Note: the PDK is modified. The flow below ran on ASAP7 with modified .lib files, in which the cells' delays, pin capacitances and power were randomly rescaled. The results are therefore not those of the original ASAP7. The other PDK files (.lef, .gds, wire RC) are unchanged.

### config.mk
export PLATFORM = asap7
export DESIGN_NAME = demux_scheduler
export DESIGN_NICKNAME = d
export VERILOG_FILES = /design/src/rtl/demux_scheduler.sv
export SDC_FILE = /design/constraint.sdc
export NUM_CORES = 1
export LEC_CHECK = 0
export ABC_AREA = 1
export BC_NLDM_LIB_FILES = /design/modified/asap7sc7p5t_AO_RVT_FF_nldm_211120.lib /design/modified/asap7sc7p5t_INVBUF_RVT_FF_nldm_220122.lib /design/modified/asap7sc7p5t_OA_RVT_FF_nldm_211120.lib /design/modified/asap7sc7p5t_SIMPLE_RVT_FF_nldm_211120.lib /design/modified/asap7sc7p5t_SEQ_RVT_FF_nldm_220123.lib
export BUFFER_PORTS_ARGS = -buffer_cell BUFx2_ASAP7_75t_R
export CORE_MARGIN = 1
export CORE_UTILIZATION = 33
export CORNER = BC
export CTS_CLUSTER_SIZE = 8
export DETAILED_ROUTE_END_ITERATION = 6
export PLACE_DENSITY_LB_ADDON = 0.3
export SLEW_MARGIN = 20
export SYNTH_ARGS = -nofsm -noshare
export SYNTH_HDL_FRONTEND = slang
export SYNTH_SLANG_ARGS = --single-unit
### constraint.sdc
# times in ps, capacitances in fF
create_clock -name clk -period 155 [get_ports clk]
set_input_delay 7.75 -clock clk [delete_from_list [all_inputs] [get_ports clk]]
set_output_delay 7.75 -clock clk [all_outputs]
set_load 0.5 [all_outputs]
### src/rtl/demux_scheduler.sv
// demux_scheduler: round-robin arbiter that drives the sel/enable controls of a
// 1-to-4 demux, holds each grant for at most HOLD cycles and inserts a single
// dead cycle between grants.
//
// Ports:
//   clk     in   system clock, all state changes on rising edge
//   reset   in   synchronous active-high reset
//   req     in   [3:0] request lines, req[i] asks for demux output i
//   sel     out  [1:0] demux select, index of current/last grant
//   enable  out  demux enable, high only while a grant is active
//   grant   out  [3:0] one-hot grant, grant[i] = enable && sel == i
//   busy    out  high whenever the scheduler is not idle
module demux_scheduler #(
  parameter int unsigned HOLD = 4
) (
  input  logic       clk,
  input  logic       reset,
  input  logic [3:0] req,
  output logic [1:0] sel,
  output logic       enable,
  output logic [3:0] grant,
  output logic       busy
);

  localparam int unsigned NREQ  = 4;
  localparam int unsigned IDX_W = 2;
  localparam int unsigned CNT_W = 8;

  typedef enum logic [1:0] {
    IDLE  = 2'd0,
    GRANT = 2'd1,
    GAP   = 2'd2
  } state_t;

  state_t             state;
  logic [IDX_W-1:0]   last;
  logic [CNT_W-1:0]   cnt;

  logic               arb_found_c;
  logic [IDX_W-1:0]   arb_win_c;

  // Round-robin search starting just after the most recent grant.
  always_comb begin
    logic [IDX_W-1:0] idx;
    arb_found_c = 1'b0;
    arb_win_c   = '0;
    idx         = '0;
    for (int k = 1; k <= int'(NREQ); k++) begin
      idx = last + IDX_W'(k);
      if (!arb_found_c && req[idx]) begin
        arb_found_c = 1'b1;
        arb_win_c   = idx;
      end
    end
  end

  // Scheduler state machine; every output is a register.
  always_ff @(posedge clk) begin
    if (reset) begin
      state  <= IDLE;
      sel    <= '0;
      enable <= 1'b0;
      grant  <= '0;
      busy   <= 1'b0;
      last   <= 2'b11;
      cnt    <= '0;
    end else begin
      case (state)
        IDLE, GAP: begin
          if (arb_found_c) begin
            state  <= GRANT;
            sel    <= arb_win_c;
            enable <= 1'b1;
            grant  <= 4'b0001 << arb_win_c;
            busy   <= 1'b1;
            last   <= arb_win_c;
            cnt    <= CNT_W'(HOLD - 1);
          end else begin
            state  <= IDLE;
            enable <= 1'b0;
            grant  <= '0;
            busy   <= 1'b0;
          end
        end
        GRANT: begin
          // Holder dropping its request wins over count expiry; both end in GAP.
          if (!req[sel] || cnt == '0) begin
            state  <= GAP;
            enable <= 1'b0;
            grant  <= '0;
            busy   <= 1'b1;
          end else begin
            cnt <= cnt - CNT_W'(1);
          end
        end
        default: begin
          state  <= IDLE;
          enable <= 1'b0;
          grant  <= '0;
          busy   <= 1'b0;
        end
      endcase
    end
  end

endmodule

### asap7_excerpts/config.mk
# Excerpt of asap7/config.mk
# The design's config.mk overrides what is set with ?=.
export DONT_USE_CELLS          = *x1p*_ASAP7* *xp*_ASAP7*
export DONT_USE_CELLS          += SDF* ICG*
export IO_PLACER_H             ?= M4
export IO_PLACER_V             ?= M5
export MIN_ROUTING_LAYER       ?= M2
export MIN_CLK_ROUTING_LAYER   ?= M4
export MAX_ROUTING_LAYER       ?= M7
### asap7_excerpts/tech.lef
# Excerpt of asap7/lef/asap7_tech_1x_201209.lef
LAYER M2
  TYPE ROUTING ;
  DIRECTION HORIZONTAL ;
  WIDTH 0.018 ;
  PITCH 0.045 0.036 ;
END M2
LAYER M3
  TYPE ROUTING ;
  DIRECTION VERTICAL ;
  PITCH 0.036 ;
  WIDTH 0.018 ;
END M3
LAYER M4
  TYPE ROUTING ;
  DIRECTION HORIZONTAL ;
  PITCH 0.048 ;
  WIDTH 0.024 ;
END M4
LAYER M5
  TYPE ROUTING ;
  DIRECTION VERTICAL ;
  PITCH 0.048 ;
  WIDTH 0.024 ;
END M5
LAYER M6
  TYPE ROUTING ;
  DIRECTION HORIZONTAL ;
  PITCH 0.064 ;
  WIDTH 0.032 ;
END M6
LAYER M7
  TYPE ROUTING ;
  DIRECTION VERTICAL ;
  PITCH 0.064 ;
  WIDTH 0.032 ;
  TYPE ROUTING ;
  DIRECTION VERTICAL ;
END M7
# Excerpt of asap7/lef/asap7sc7p5t_28_R_1x_220121a.lef
SITE asap7sc7p5t
  CLASS CORE ;
  SIZE 0.054 BY 0.270 ;
END asap7sc7p5t
### asap7_excerpts/setRC.tcl
# Excerpt of asap7/setRC.tcl
# Resistance in kohm and capacitance in fF, per um of wire. Final timing uses extracted values instead.
set_layer_rc -layer M2 -resistance 4.62311E-02 -capacitance 1.84542E-01
set_layer_rc -layer M3 -resistance 3.63251E-02 -capacitance 1.53955E-01
set_layer_rc -layer M4 -resistance 2.03083E-02 -capacitance 1.89434E-01
set_layer_rc -layer M5 -resistance 1.93005E-02 -capacitance 1.71593E-01
set_layer_rc -layer M6 -resistance 1.18619E-02 -capacitance 1.76146E-01
set_layer_rc -layer M7 -resistance 1.25311E-02 -capacitance 1.47030E-01
set_wire_rc -signal -resistance 3.23151E-02 -capacitance 1.73323E-01
set_wire_rc -clock -resistance 5.13971E-02 -capacitance 1.44549E-01
### asap7_excerpts/modified/cells.lib
/* modified .lib (not the original values) */
/* Excerpt of the modified library that the flow read. Cells: for some kinds of gate, the type with
   the most total area after synthesis (run 1). Some cells of the worst setup path after synthesis
   (run 1) are included. Some of that path's arcs have their delay table, with only the index points
   near the path's slews and loads. Further tables are examples, with their first few index points
   only. Units and nominal conditions, the same in each file, are given once. Other cells,
   attributes and tables are omitted. */
/* /design/modified/asap7sc7p5t_AO_RVT_FF_nldm_211120.lib (modified) */
library (asap7sc7p5t_AO_RVT_FF_nldm_211120) {
  delay_model : table_lookup;
  capacitive_load_unit (1,ff);
  leakage_power_unit : "1pW";
  time_unit : "1ps";
  voltage_unit : "1V";
  nom_voltage : 0.77;
  lu_table_template (delay_template_7x7_x1) {
    variable_1 : input_net_transition;
    variable_2 : total_output_net_capacitance;
  }
  power_lut_template (power_template_7x7_x1) {
    variable_1 : input_transition_time;
    variable_2 : total_output_net_capacitance;
  }
  cell (AOI21x1_ASAP7_75t_R) {
    area : 0.11664;
    leakage_power () {
      value : 55.7469;
    }
    pin (Y) {
      direction : output;
      function : "(!A1 * !B) + (!A2 * !B)";
      timing () {
        related_pin : "A2";
        timing_sense : negative_unate;
        timing_type : combinational;
        cell_rise (delay_template_7x7_x1) {
          index_1 ("5, 10");
          index_2 ("0.36, 0.72");
          values ( \
            "6.28809, 7.19715", \
            "7.37727, 8.33669" \
          );
        }
      }
      internal_power () {
        related_pin : "B";
        when : "(!A1 * !A2)";
        rise_power (power_template_7x7_x1) {
          index_1 ("5, 10, 20");
          index_2 ("0.36, 0.72, 1.44");
          values ( \
            "0.289072, 0.293328, 0.297751", \
            "0.284207, 0.286568, 0.290734", \
            "0.287985, 0.28883, 0.290346" \
          );
        }
      }
    }
    pin (A1) {
      direction : input;
      capacitance : 1.25219;
      rise_capacitance : 1.23551;
      fall_capacitance : 1.25219;
    }
    pin (A2) {
      direction : input;
      capacitance : 1.10067;
      rise_capacitance : 1.09973;
      fall_capacitance : 1.10067;
    }
    pin (B) {
      direction : input;
      capacitance : 1.25404;
      rise_capacitance : 1.25404;
      fall_capacitance : 1.25152;
    }
  }
}
/* /design/modified/asap7sc7p5t_INVBUF_RVT_FF_nldm_220122.lib (modified) */
library (asap7sc7p5t_INVBUF_RVT_FF_nldm_211120) {
  lu_table_template (delay_template_7x7_x1) {
    variable_1 : input_net_transition;
    variable_2 : total_output_net_capacitance;
  }
  cell (BUFx12f_ASAP7_75t_R) {
    area : 0.26244;
    leakage_power () {
      value : 255.711;
    }
    pin (Y) {
      direction : output;
      function : "A";
      timing () {
        related_pin : "A";
        timing_sense : positive_unate;
        timing_type : combinational;
        cell_rise (delay_template_7x7_x1) {
          index_1 ("10, 20");
          index_2 ("5.76, 11.52, 23.04");
          values ( \
            "9.43597, 10.7532, 13.0338", \
            "11.2026, 12.5351, 14.8253" \
          );
        }
      }
    }
    pin (A) {
      direction : input;
      capacitance : 2.28954;
      rise_capacitance : 2.28954;
      fall_capacitance : 2.28528;
    }
  }
  cell (INVx1_ASAP7_75t_R) {
    area : 0.04374;
    leakage_power () {
      value : 18.5912;
    }
    pin (Y) {
      direction : output;
      function : "!A";
    }
    pin (A) {
      direction : input;
      capacitance : 0.74525;
      rise_capacitance : 0.745209;
      fall_capacitance : 0.74525;
    }
  }
  cell (INVx3_ASAP7_75t_R) {
    area : 0.0729;
    pin (Y) {
      direction : output;
      function : "!A";
      timing () {
        related_pin : "A";
        timing_sense : negative_unate;
        timing_type : combinational;
        cell_rise (delay_template_7x7_x1) {
          index_1 ("5, 10, 20, 40");
          index_2 ("1.44, 2.88, 5.76, 11.52");
          values ( \
            "4.29099, 5.59456, 8.15653, 13.2287", \
            "5.46859, 7.17147, 9.85382, 15.0015", \
            "7.15053, 9.37601, 12.8947, 18.3526", \
            "9.47643, 12.5344, 17.2693, 24.4375" \
          );
        }
      }
    }
    pin (A) {
      direction : input;
      capacitance : 2.1358;
      rise_capacitance : 2.13495;
      fall_capacitance : 2.1358;
    }
  }
}
/* /design/modified/asap7sc7p5t_OA_RVT_FF_nldm_211120.lib (modified) */
library (asap7sc7p5t_OA_RVT_FF_nldm_211120) {
  lu_table_template (delay_template_7x7_x1) {
    variable_1 : input_net_transition;
    variable_2 : total_output_net_capacitance;
  }
  cell (OAI21x1_ASAP7_75t_R) {
    area : 0.11664;
    leakage_power () {
      value : 65.9337;
    }
    pin (Y) {
      direction : output;
      function : "(!A1 * !A2) + (!B)";
      timing () {
        related_pin : "A2";
        timing_sense : negative_unate;
        timing_type : combinational;
        cell_fall (delay_template_7x7_x1) {
          index_1 ("5, 10, 20");
          index_2 ("5.76, 11.52, 23.04");
          values ( \
            "15.4764, 26.3786, 48.1641", \
            "16.4627, 27.3553, 49.1781", \
            "18.3911, 29.2905, 51.1037" \
          );
        }
      }
    }
    pin (A1) {
      direction : input;
      capacitance : 1.30117;
      rise_capacitance : 1.30117;
      fall_capacitance : 1.28617;
    }
    pin (A2) {
      direction : input;
      capacitance : 1.13287;
      rise_capacitance : 1.13149;
      fall_capacitance : 1.13287;
    }
    pin (B) {
      direction : input;
      capacitance : 1.44783;
      rise_capacitance : 1.44718;
      fall_capacitance : 1.44783;
    }
  }
}
/* /design/modified/asap7sc7p5t_SIMPLE_RVT_FF_nldm_211120.lib (modified) */
library (asap7sc7p5t_SIMPLE_RVT_FF_nldm_250407) {
  lu_table_template (delay_template_7x7) {
    variable_1 : input_net_transition;
    variable_2 : total_output_net_capacitance;
  }
  power_lut_template (power_template_7x7) {
    variable_1 : input_transition_time;
    variable_2 : total_output_net_capacitance;
  }
  cell (AND2x2_ASAP7_75t_R) {
    area : 0.08748;
    cell_leakage_power : 40.2114;
    leakage_power () {
      value : 40.2114;
    }
    pin (Y) {
      direction : output;
      function : "(A * B)";
    }
    pin (A) {
      direction : input;
      capacitance : 0.588148;
      rise_capacitance : 0.588148;
      fall_capacitance : 0.576405;
    }
    pin (B) {
      direction : input;
      capacitance : 0.600091;
      rise_capacitance : 0.599185;
      fall_capacitance : 0.600091;
    }
  }
  cell (AND2x4_ASAP7_75t_R) {
    area : 0.1458;
    pin (Y) {
      direction : output;
      function : "(A * B)";
      timing () {
        related_pin : "A";
        timing_sense : positive_unate;
        timing_type : combinational;
        cell_fall (delay_template_7x7) {
          index_1 ("5, 10");
          index_2 ("2.88, 5.76");
          values ( \
            "7.42139, 8.58156", \
            "8.30461, 9.46504" \
          );
        }
      }
    }
    pin (A) {
      direction : input;
      capacitance : 1.17342;
      rise_capacitance : 1.17342;
      fall_capacitance : 1.14991;
    }
    pin (B) {
      direction : input;
      capacitance : 1.13079;
      rise_capacitance : 1.12878;
      fall_capacitance : 1.13079;
    }
  }
  cell (NAND2x1_ASAP7_75t_R) {
    area : 0.08748;
    cell_leakage_power : 54.7671;
    leakage_power () {
      value : 54.7671;
    }
    pin (Y) {
      direction : output;
      function : "(!A) + (!B)";
      timing () {
        related_pin : "B";
        timing_sense : negative_unate;
        timing_type : combinational;
        cell_fall (delay_template_7x7) {
          index_1 ("5, 10, 20");
          index_2 ("0.72, 1.44");
          values ( \
            "3.40335, 4.42846", \
            "4.16378, 5.39139", \
            "5.04273, 6.67231" \
          );
        }
      }
      internal_power () {
        related_pin : "B";
        rise_power (power_template_7x7) {
          index_1 ("5, 10, 20");
          index_2 ("0.72, 1.44, 2.88");
          values ( \
            "0.199424, 0.218035, 0.235063", \
            "0.181886, 0.198033, 0.216814", \
            "0.175686, 0.185346, 0.198305" \
          );
        }
      }
    }
    pin (A) {
      direction : input;
      capacitance : 1.10056;
      rise_capacitance : 1.10056;
      fall_capacitance : 1.06622;
    }
    pin (B) {
      direction : input;
      capacitance : 1.10216;
      rise_capacitance : 1.10052;
      fall_capacitance : 1.10216;
    }
  }
  cell (NOR2x1_ASAP7_75t_R) {
    area : 0.08748;
    cell_leakage_power : 17.8904;
    leakage_power () {
      value : 17.8904;
    }
    pin (Y) {
      direction : output;
      function : "(!A * !B)";
      timing () {
        related_pin : "A";
        timing_sense : negative_unate;
        timing_type : combinational;
        cell_rise (delay_template_7x7) {
          index_1 ("5, 10, 20");
          index_2 ("0.72, 1.44, 2.88");
          values ( \
            "6.6585, 8.51233, 12.1382", \
            "7.85451, 9.76751, 13.4115", \
            "9.39535, 11.6762, 15.7253" \
          );
        }
      }
    }
    pin (A) {
      direction : input;
      capacitance : 1.08944;
      rise_capacitance : 1.05275;
      fall_capacitance : 1.08944;
    }
    pin (B) {
      direction : input;
      capacitance : 1.10419;
      rise_capacitance : 1.10419;
      fall_capacitance : 1.10223;
    }
  }
  cell (XOR2x2_ASAP7_75t_R) {
    area : 0.16038;
    cell_leakage_power : 56.7792;
    leakage_power () {
      value : 56.7792;
    }
    pin (Y) {
      direction : output;
      function : "(A * !B) + (!A * B)";
      timing () {
        related_pin : "A";
        timing_sense : non_unate;
        timing_type : combinational;
        cell_rise (delay_template_7x7) {
          index_1 ("5, 10");
          index_2 ("1.44, 2.88");
          values ( \
            "20.185, 22.444", \
            "21.4671, 23.7298" \
          );
        }
      }
    }
    pin (A) {
      direction : input;
      capacitance : 0.846452;
      rise_capacitance : 0.780911;
      fall_capacitance : 0.846452;
    }
    pin (B) {
      direction : input;
      capacitance : 0.919479;
      rise_capacitance : 0.919479;
      fall_capacitance : 0.91392;
    }
  }
}
/* /design/modified/asap7sc7p5t_SEQ_RVT_FF_nldm_220123.lib (modified) */
library (asap7sc7p5t_SEQ_RVT_FF_nldm_220123) {
  lu_table_template (delay_template_7x7) {
    variable_1 : input_net_transition;
    variable_2 : total_output_net_capacitance;
  }
  power_lut_template (passive_power_template_7x1) {
    variable_1 : input_transition_time;
  }
  cell (DFFHQNx1_ASAP7_75t_R) {
    area : 0.2916;
    leakage_power () {
      value : 85.8979;
    }
    pin (QN) {
      direction : output;
      function : "IQN";
      timing () {
        related_pin : "CLK";
        timing_sense : non_unate;
        timing_type : rising_edge;
        cell_rise (delay_template_7x7) {
          index_1 ("5, 10, 20");
          index_2 ("1.44, 2.88, 5.76");
          values ( \
            "31.8941, 36.5783, 44.4186", \
            "33.2126, 37.9021, 45.76", \
            "35.4535, 40.1368, 47.9784" \
          );
        }
      }
    }
    pin (CLK) {
      direction : input;
      capacitance : 0.480249;
      rise_capacitance : 0.476053;
      fall_capacitance : 0.480249;
      internal_power () {
        when : "(!D * !QN)";
        fall_power (passive_power_template_7x1) {
          index_1 ("5, 10, 20");
          values ( \
            "0.496358, 0.492351, 0.488785" \
          );
        }
      }
    }
    pin (D) {
      direction : input;
      capacitance : 0.571642;
      rise_capacitance : 0.571642;
      fall_capacitance : 0.569716;
    }
    ff (IQN,IQNN) {
      clocked_on : "CLK";
      next_state : "!D";
    }
  }
}
(results with the modified .lib)
======== Use of the excerpt's cells after synthesis (run 1) ========
cells by type
  cell type         number  area (um^2)
  DFFHQNx1          19      5.540
  NAND2x1           54      4.724
  AOI21x1           12      1.400
  AND2x2            14      1.225
  INVx1             23      1.006
  OAI21x1           8       0.933
  NOR2x1            4       0.350
  XOR2x2            2       0.321
  BUFx12f           1       0.262
  INVx3             3       0.219
  AND2x4            1       0.146
  other types (12)  33      3.776
  total             174     19.902

======== Worst setup path after synthesis (run 1), arc by arc ========
No wires, ideal clock.
launch
  kind .................................... reg2reg
  clock arrival at the launching flip-flop .. 0.0 ps
arcs
  cell type  arc        edges         slew at the input (ps)  output load (fF)  arc delay (ps)
  DFFHQNx1   CLK -> QN  rise -> rise  0.0                     2.29              33.3
  BUFx12f    A -> Y     rise -> rise  19.3                    14.55             13.0
  INVx8      A -> Y     rise -> fall  8.8                     11.49             7.7
  NAND2x2    A -> Y     fall -> rise  9.9                     2.26              7.0
  NAND2x2    B -> Y     rise -> fall  8.4                     2.22              4.6
  AND2x4     A -> Y     fall -> fall  5.8                     3.45              7.8
  INVx3      A -> Y     fall -> rise  4.1                     2.87              5.3
  OAI21x1    A2 -> Y    rise -> fall  7.1                     7.63              19.4
  INVx3      A -> Y     fall -> rise  37.0                    5.10              15.6
  AND3x2     B -> Y     rise -> rise  19.0                    3.17              13.9
  NAND2x1    B -> Y     rise -> fall  8.1                     1.10              4.5
  AOI21x1    A2 -> Y    fall -> rise  6.3                     0.57              7.1
at the end point
  arrival time ............................ 139.2 ps
  required time ........................... 142.4 ps
  path slack .............................. 3.2 ps

(results with the modified .lib)
==> reports/results.ini, run 1 <==
[run_status]
status = completed

[pwr]
p_per_area_nw_per_um2 = 48500
power_leakage_nw = 9.00
irDropWorstVdd_v = 0.00615
p_total_w = 0.00111

[yosys]
synth_cells = 174
yosys_register_bits = 19
synth-seq-area-share_pct = 27.8
ys_warn_count = 1
synth_cell_types = 23
synthArstFlopShare_pct = 0
syn_avg_cell_area_um2 = 0.114
synth_ff_type = DFFHQNx1
syn_nets = 180
netlist_area_um2 = 19.9

[clock_network]
cts_tree = built
ctsHoldBuffers = 0
clock-sinks = 19
clk_latency_ps = 24
post_cts_resize_count = 0
cts-buffers-inserted = 3
cts_root_buffer = BUFx2
htreeDepth = 1
clkTransAtPathRegs_ps = 17
cts_buffer_depth = 2
cts_setup_buffers = 0

[job]
cap_violations = 0

[sta]
fin_tns_setup_ps = 0
setup_ws_ps = 7.41
hold_violations = 0
grt_setup_unrepaired = no
fin_crit_sh_pct = 95.2
slew_headroom_pct = 85.0
finalSetupViolCount = 0
drv_slew = 0
period_needed_ps = 148
timing.fmax_ghz = 6.78
tightest_slew_ps = 47.9
fin_skew_ps = 1.94

[floorplanning]
rows = 28
dieHeight_um = 9.77
die_w_um = 9.77
die-area_um2 = 95.4
coreArea_um2 = 58.4
start_util_pct = 34.1
ioPinCount = 14

[layout]
drive_gt1_share_pct = 28.0
diodes = 0
multiInputGateArea_um2 = 12.4
nFillCells = 311
final_common_cell = NAND2x1
layout.area.seq_um2 = 5.54
nets = 200
most-common-layout-cells = NAND2x1 (54), INVx1 (23), DFFHQNx1 (19)
area_growth_pct = 15.2

[setup_path]
crit_family = buffers and inverters
cp.required_ps = 171
cp.arrival_ps = 163
worst_path_max_delay_cell = DFFHQNx1
cp_num_cells = 11
start_kind = register
worst-path-buf-inv = 4
reg2regPathDepth = 11
crit_path_end_kind = register
crit_chain = BUFx6f, INVx8, NAND2x2, NAND2x2, AND2x4, INVx3, OAI21x1, INVx3, AND3x2, NAND2x1, AOI21x1
reg2reg_setup_slack_ps = 7
critPathKind = reg -> reg
path_max_fanout = 9
cp_slowest_stage_delay_ps = 37

[detailed_routing]
vias = 1253
routedWlPerCell_um = 1.18
ant_nets = 0
first_pass_iters = 2
drc = 0
drt_iter0_drc = 3
vias_per_cell = 5.03
wirelength_um = 293

[placement]
gp_congestion = 0.506
portBuffers = 13
place_hpwl_um = 239
post-place-ws_ps = 4.87

[global_route]
grt_pass1_vias = 1180
grt_pass1_wl_um = 514
grt_overflow = 0
track_usage_pct = 4.06
grt_max_degree = 16

[worst_hold_path]
min_path_type = in -> reg
min_path_cells = 2

[cells in the mapped netlist (3+ instances only)]
| master | n | area share, % |
|---|---|---|
| AND3x1 | 9 | 4.0 |
| INVx3 | 3 | 1.1 |
| OAI21x1 | 8 | 4.7 |
| INVx1 | 23 | 5.1 |
| AOI21x1 | 12 | 7.0 |
| NOR2x1 | 4 | 1.8 |
| NAND3x1 | 5 | 4.0 |
| NAND2x1 | 54 | 24 |
| AO21x1 | 3 | 1.3 |
| DFFHQNx1 | 19 | 28 |
| NAND2x2 | 5 | 3.7 |
| BUFx2 | 3 | 1.1 |
| AND2x2 | 14 | 6.2 |
[final timing paths]
| path | from | to |
|---|---|---|
| hold reg to reg | state[1] | state[1] |
| setup reg to reg | last[0] | grant[2] |
| setup / recovery | last[0] | grant[2] |
| hold / removal | reset | cnt[2] |
[sequential cells by signal (all words and copies together) (netlist names)]
| name | count |
|---|---|
| last | 2 |
| enable | 1 |
| grant | 4 |
| state | 1 |
| sel | 2 |
| busy | 1 |
| cnt | 8 |
[metal layers]
metal	vias to the layer above	GRT usage [%]	wire length, um
M7	-	0	0
M6	0	0	0
M5	0	1.28	7
M4	8	1.18	14
M3	33	7.02	121
M2	641	10.4	150
M1	571	-	-
[kinds of logic after synthesis]
group / synth area share (%)
AND/OR/NAND/NOR: 45.1
buffers and inverters: 9.74
XOR/XNOR: 2.42
AO/OA/AOI/OAI: 14.9
flip-flops: 27.8
[layout make-up]
cell class / instances / area share [%]
inverters: 27 / 5.98
flip-flops and latches: 19 / 24.2
clock buffers: 3 / 0.954
multi-input cells: 123 / 54.2
repair buffers: 20 / 7.32
clock inverters: 1 / 0.254
well taps: 56 / 7.12
[report_power, final]
| part | total (W) | leakage, nW | internal [W] | switching, W |
|---|---|---|---|---|
| Sequential | 0.000234 | 1.73 | 0.000192 | 0.0000420 |
| Clock | 0.0000776 | 0.0825 | 0.0000203 | 0.0000573 |
| Combinational | 0.000800 | 7.19 | 0.000319 | 0.000481 |
[stage by stage]
step,util [%],hold WS (ps),std cells,instance area (um^2)
2_1_floorplan,-,17.0,174,19.9
3_3_place_gp,38.5,28.8,244,22.5
3_5_place_dp,38.5,28.3,244,22.5
4_1_cts,39.0,1.55,248,22.8
5_1_grt,39.3,1.88,249,22.9
6_report,39.3,0.363,249,22.9
No activity file was read; power rests on OpenSTA's default activity.
==> inputs of run 2 (changes only) <==
--- a/config.mk
+++ b/config.mk
@@ -5,9 +5,9 @@
 export SDC_FILE = /design/constraint.sdc
 export NUM_CORES = 1
 export LEC_CHECK = 0
-export ABC_AREA = 1
 export BC_NLDM_LIB_FILES = /design/modified/asap7sc7p5t_AO_RVT_FF_nldm_211120.lib /design/modified/asap7sc7p5t_INVBUF_RVT_FF_nldm_220122.lib /design/modified/asap7sc7p5t_OA_RVT_FF_nldm_211120.lib /design/modified/asap7sc7p5t_SIMPLE_RVT_FF_nldm_211120.lib /design/modified/asap7sc7p5t_SEQ_RVT_FF_nldm_220123.lib
 export BUFFER_PORTS_ARGS = -buffer_cell BUFx2_ASAP7_75t_R
+export CORE_ASPECT_RATIO = 0.8
 export CORE_MARGIN = 1
 export CORE_UTILIZATION = 33
 export CORNER = BC
(results with the modified .lib)
==> reports/results.ini, run 2 <==
[global_route]
grt_overflow = 0  ; unchanged
track_usage_pct = 4.83  ; +0.76 points
grt_pass1_wl_um = 504  ; -1.9%
grt_max_degree = 14  ; -2
grt_pass1_vias = 1145  ; -3.0%

[floorplanning]
rows = 22  ; -21%
start_util_pct = 34.7  ; +0.62 points
die_w_um = 9.77  ; unchanged
die-area_um2 = 80.2  ; -16%
coreArea_um2 = 45.9  ; -21%
dieHeight_um = 8.21  ; -16%
ioPinCount = 14  ; unchanged

[layout]
multiInputGateArea_um2 = 8.79  ; -29%
layout.area.seq_um2 = 5.54  ; unchanged
largest_register_ffs = 8  ; unchanged
most-common-layout-cells = INVx1 (21), DFFHQNx1 (19), BUFx2 (17)
fin_cells = 192  ; -23%
final_common_cell = INVx1
final_design_area_no_fill_um2 = 18.6  ; -19%
drive_gt1_share_pct = 37.8  ; +9.9 points
nFillCells = 253  ; -19%
finish.utilization_pct = 40.6  ; +1.4 points
reg_top3 = cnt: 8 flops, grant: 4 flops
diodes = 0  ; unchanged
nets = 155  ; -23%
area_growth_pct = 17.0
regMostFlops = cnt

[detailed_routing]
top_layer_used = M5
first_pass_iters = 3  ; +1
wl_m4_um = 19  ; +36%
vias = 1206  ; -3.8%
drt-m2-wl_um = 144  ; -4.0%
ant_nets = 0  ; unchanged
wirelength_um = 307  ; +4.8%
routedWlPerCell_um = 1.60  ; +36%
drc = 0  ; unchanged
drt_iter0_drc = 18  ; +15
m3WireLength_um = 133  ; +9.9%
vias_per_cell = 6.28  ; +25%

[setup_path]
path_max_fanout = 8  ; -1
crit_path_end_kind = register
worstReg2RegStart = sel[1]
cp.arrival_ps = 166  ; +3 ps
reg2reg_setup_slack_ps = 10  ; +2 ps
start_kind = register
reg2regPathDepth = 5  ; -6
cp.required_ps = 176  ; +5 ps
critPathKind = reg -> reg
r2r-end = cnt[3]

[clock_network]
clock-sinks = 19  ; unchanged
cts_root_buffer = BUFx2
cts_setup_buffers = 0  ; unchanged
htreeDepth = 1  ; unchanged
clk_latency_ps = 23  ; about the same
post_cts_resize_count = 0  ; unchanged
cts-buffers-inserted = 3  ; unchanged
cts_buffer_depth = 2  ; unchanged
ctsHoldBuffers = 0  ; unchanged
cts_tree = built
clkTransAtPathRegs_ps = 16  ; -2 ps

[yosys]
synthTopCellsByArea = DFFHQNx1 (35%), AND3x1 (6.0%), INVx1 (5.8%)
synth_top_area_cell = DFFHQNx1
synthArstFlopShare_pct = 0  ; unchanged
synth_cells = 128  ; -26%
post-synth-top-count-cell = INVx1
yosys-top-cells-count = INVx1 (21), DFFHQNx1 (19), AND3x1 (11)
synthXorXnorAreaFrac_pct = 1.01  ; -1.4 points
synth_top_area_share_pct = 34.8  ; +7.0 points
synth_ff_type = DFFHQNx1
yosys_register_bits = 19  ; unchanged
syn_nets = 134  ; -26%
synth-seq-area-share_pct = 34.8  ; +7.0 points
synth_comb_area_leader = compound AO/OA/AOI/OAI gates
netlist_area_um2 = 15.9  ; -20%
synth-compound-area-share_pct = 29.9  ; +15 points
synthAdderAreaFrac_pct = 0  ; unchanged
synth_cell_types = 31  ; +35%
ys_warn_count = 1  ; unchanged
synth_simple_gate_area_share_pct = 24.4  ; -21 points
syn_avg_cell_area_um2 = 0.124  ; +8.7%

[worst_hold_path]
min_path_type = in -> reg
min_path_cells = 2  ; unchanged
min_to = cnt[0]
worst_hold_startpoint = reset

[job]
cap_violations = 0  ; unchanged

[sta]
grt_setup_unrepaired = no
hold_violations = 0  ; unchanged
fin_crit_sh_pct = 93.6  ; -1.6 points
finalSetupViolCount = 0  ; unchanged
drv_slew = 0  ; unchanged
fin_skew_ps = 1.79  ; -0.148 ps
period_needed_ps = 145  ; -2.46 ps
hold_slack_ps = 1.17  ; +0.811 ps
fin_tns_setup_ps = 0  ; unchanged
slew_headroom_pct = 88.0  ; +3.0 points
tightest_slew_ps = 38.2  ; -9.67 ps
timing.fmax_ghz = 6.89  ; +1.7%

[pwr]
switching_share_pct = 39.7  ; -13 points
p_clk_share_pct = 20.1  ; +13 points
switchingPower_w = 0.000153  ; -74%
comb_power_share_pct = 39.5  ; -32 points
irDropWorstVdd_v = 0.00542  ; -12%
p_int_w = 0.000232  ; -56%
p_per_area_nw_per_um2 = 20600  ; -57%
power_leakage_nw = 6.14  ; -32%
power_frac_seq_pct = 40.4  ; +19 points

[run_status]
status = completed

[placement]
gp_congestion = 0.493  ; -2.6%
portBuffers = 13  ; unchanged
place_hpwl_um = 230  ; -3.9%
placed_area_um2 = 18.3  ; -18%
placed_cells = 188  ; -23%

## run 2: cell types whose count changed after synthesis, sizes merged, moves of 3 or more
cell / before / now
OAI21: 8 / 1
AOI21: 12 / 3
OA211: 0 / 5
OR3: 0 / 4
OA21: 2 / 7
AND4: 1 / 4
AOI211: 1 / 4
NAND3: 5 / 0
AO32: 0 / 5
AND2: 15 / 9
NAND2: 59 / 5
NOR2: 4 / 7
INV: 27 / 23
## run 2: kinds of logic (layout without fill, tap and decap cells)
logic type / Yosys count / count (layout)
XOR/XNOR: 1 / 1
buffers and inverters: 28 / 48
AND/OR/NAND/NOR: 42 / 42
AO/OA/AOI/OAI: 38 / 38
flip-flops: 19 / 19
## run 2: per-stage QoR
stage / worst slack (ps) / total power [W]
finish: 9.87 / 0.000384
global route: 7.95 / 0.000400
CTS: 9.55 / 0.000387
detailed placement: 9.46 / 0.000311
global placement: 11.6 / 0.000310
floorplan: 12.1 / 0.000282
## run 2: final cells by class
class | count | area share, %
clock buffers | 4 | 1.56
inverters | 23 | 5.79
multi-input cells | 81 | 47.2
flip-flops and latches | 19 | 29.7
well taps | 44 | 6.89
repair buffers | 21 | 8.84
## run 2: worst max path at each step
stage,cells after the start,to,from,slack (ps)
finish,5,cnt[3],sel[1],10
global route,5,cnt[3],sel[1],8
CTS,5,cnt[3],sel[1],10
detailed placement,5,cnt[3],sel[1],9
global placement,5,cnt[5],sel[1],12
floorplan,5,cnt[6],sel[1],12
## run 2: metal layers
| metal | vias up | GRT usage [%] |
|---|---|---|
| M1 | 492 | - |
| M2 | 658 | 11.5 |
| M3 | 44 | 8.79 |
| M4 | 12 | 2.04 |
| M5 | 0 | 1.19 |
| M6 | 0 | 0 |
| M7 | - | 0 |
## run 2: power by group through the flow
stage	clock [W]	combinational, W	sequential (W)
after global placement	0	0.000151	0.000159
after detailed placement	0	0.000152	0.000160
after global routing	0.0000846	0.000159	0.000156
after CTS	0.0000792	0.000152	0.000155
after floorplan	0	0.000122	0.000160
final	0.0000772	0.000152	0.000155
## run 2: critical path: stages (launching register included)
cell and delay, ps:
DFFHQNx1 42, AND2x2 11, AO21x2 18, AO22x2 27, OA211x2 30, OA21x2 16
==> inputs of run 3 (changes only) <==
--- a/config.mk
+++ b/config.mk
@@ -5,8 +5,10 @@
 export SDC_FILE = /design/constraint.sdc
 export NUM_CORES = 1
 export LEC_CHECK = 0
+export ABC_AREA = 1
 export BC_NLDM_LIB_FILES = /design/modified/asap7sc7p5t_AO_RVT_FF_nldm_211120.lib /design/modified/asap7sc7p5t_INVBUF_RVT_FF_nldm_220122.lib /design/modified/asap7sc7p5t_OA_RVT_FF_nldm_211120.lib /design/modified/asap7sc7p5t_SIMPLE_RVT_FF_nldm_211120.lib /design/modified/asap7sc7p5t_SEQ_RVT_FF_nldm_220123.lib
 export BUFFER_PORTS_ARGS = -buffer_cell BUFx2_ASAP7_75t_R
+export CAP_MARGIN = 10
 export CORE_ASPECT_RATIO = 0.8
 export CORE_MARGIN = 1
 export CORE_UTILIZATION = 33
(results with the modified .lib)
==> reports/results.ini, run 3 (synthesis gave the netlist of run 1 again) <==
[run_status]
status = completed

[detailed_routing]
drc = 0  ; unchanged
drt_iter0_drc = 10  ; -8
routedWlPerCell_um = 1.27  ; -21%
vias_per_cell = 5.34  ; -15%
wirelength_um = 306  ; -0.33%
vias = 1286  ; +6.6%
first_pass_iters = 2  ; -1
ant_nets = 0  ; unchanged

[layout]
final_common_cell = NAND2x1
nets = 198  ; +28%
most-common-layout-cells = NAND2x1 (54), INVx1 (23), DFFHQNx1 (19)
nFillCells = 289  ; +14%
regMostFlops = cnt
area_growth_pct = 13.1
largest_register_ffs = 8  ; unchanged
drive_gt1_share_pct = 27.2  ; -11 points
diodes = 0  ; unchanged
reg_top3 = cnt: 8 flops, grant: 4 flops

[global_route]
track_usage_pct = 4.29  ; -0.54 points
grt_max_degree = 16  ; +2
grt_pass1_vias = 1208  ; +5.5%
grt_pass1_wl_um = 534  ; +6.0%
grt_overflow = 0  ; unchanged

[setup_path]
cp.required_ps = 169  ; -7 ps
cp.arrival_ps = 164  ; -2 ps
start_kind = register
worstReg2RegStart = last[0]
path_max_fanout = 10  ; +2
reg2regPathDepth = 11  ; +6
crit_path_end_kind = register
crit_start = last[0]
critPathKind = reg -> reg

[pwr]
comb_power_share_pct = 72.3  ; +33 points
power_frac_seq_pct = 20.7  ; -20 points
irDropWorstVdd_v = 0.00665  ; +23%
p_per_area_nw_per_um2 = 49100  ; +140%
switchingPower_w = 0.000583  ; +280%
switching_share_pct = 52.8  ; +13 points
p_clk_share_pct = 6.9  ; -13 points
power_leakage_nw = 8.90  ; +45%
p_int_w = 0.000522  ; +120%

[floorplanning]
ioPinCount = 14  ; unchanged
rows = 25  ; +14%
start_util_pct = 34.1  ; -0.58 points
die-area_um2 = 95.6  ; +19%
die_w_um = 10.7  ; +9.4%
dieHeight_um = 8.95  ; +8.9%
coreArea_um2 = 58.3  ; +27%

[clock_network]
htreeDepth = 1  ; unchanged
post_cts_resize_count = 0  ; unchanged
clock-sinks = 19  ; unchanged
cts_root_buffer = BUFx2
clkTransAtPathRegs_ps = 18  ; +2 ps
clk_latency_ps = 24  ; about the same
cts_tree = built
cts_buffer_depth = 2  ; unchanged
ctsHoldBuffers = 0  ; unchanged
cts_setup_buffers = 0  ; unchanged
cts-buffers-inserted = 3  ; unchanged

[worst_hold_path]
worst_hold_startpoint = reset
min_path_type = in -> reg
min_path_cells = 2  ; unchanged

[sta]
period_needed_ps = 149  ; +4.35 ps
hold_violations = 0  ; unchanged
drv_slew = 0  ; unchanged
fin_tns_setup_ps = 0  ; unchanged
setup_ws_ps = 5.52  ; -4.35 ps
grt_setup_unrepaired = no
finalSetupViolCount = 0  ; unchanged
fin_skew_ps = 2.40  ; +0.607 ps
fin_crit_sh_pct = 96.4  ; +2.8 points
tightest_slew_ps = 47.9  ; +9.63 ps
slew_headroom_pct = 85.0  ; -3.0 points
timing.fmax_ghz = 6.69  ; -2.9%

[placement]
portBuffers = 13  ; unchanged
post-place-ws_ps = 6.30  ; -3.16 ps
gp_congestion = 0.477  ; -3.2%
place_hpwl_um = 251  ; +9.3%

[job]
cap_violations = 0  ; unchanged

[run 3: cell count changes in the layout (fill, tap and decap cells not counted), sizes merged, moves of 6 or more]
| cell | change |
|---|---|
| AOI21 | +9 |
| AND2 | +6 |
| NAND2 | +54 |
| OAI21 | +7 |
[run 3: final timing paths]
check	to	slack, ps
max reg2reg	grant[2]	6
min reg2reg	state[1]	31
max	grant[2]	6
min	sel[1]	0.3
[run 3: critical path: stages (launching register included)]
cell and delay (ps):
DFFHQNx1 34, BUFx6f 14, INVx8 10, NAND2x2 7, NAND2x2 8, INVx3 6, NAND2x2 5, OAI21x1 13
INVx3 13, AND3x2 14, NAND2x1 5, AOI21x1 7
[run 3: routing by layer]
metal  track usage, %  wire [um]  vias up
M1                  -          -      567
M2               11.7        157      670
M5              0.637          5        0
M4               1.89         25        4
M7                  0          0        -
M3               6.77        117       45
M6                  0          0        0
[run 3: layout make-up]
cell class	count	area (um^2)	area share (%)
clock buffers	3	0.219	0.972
well taps	50	1.46	6.48
inverters	27	1.37	6.09
repair buffers	18	1.44	6.41
multi-input cells	123	12.4	55.2
flip-flops and latches	19	5.54	24.6
clock inverters	1	0.0583	0.259
[run 3: power groups by stage]
stage	Clock (W)	Sequential (W)	Combinational, W
final	0.0000768	0.000229	0.000799
after global placement	0	0.000233	0.000802
after floorplan	0	0.000229	0.000721
after global routing	0.0000847	0.000232	0.000843
after detailed placement	0	0.000234	0.000801
after CTS	0.0000790	0.000229	0.000803
[run 3: through the flow]
stage / instances / util, % / hold WS (ps) / instance area, um^2 / power, W
2_1_floorplan: 174 / - / 17.0 / 19.9 / 0.000950
3_3_place_gp: 236 / 38.0 / 29.0 / 22.1 / 0.00104
3_5_place_dp: 236 / 38.0 / 28.5 / 22.1 / 0.00104
4_1_cts: 240 / 38.5 / 1.08 / 22.4 / 0.00111
5_1_grt: 241 / 38.6 / 1.13 / 22.5 / 0.00116
6_report: 241 / 38.6 / 0.315 / 22.5 / 0.00110
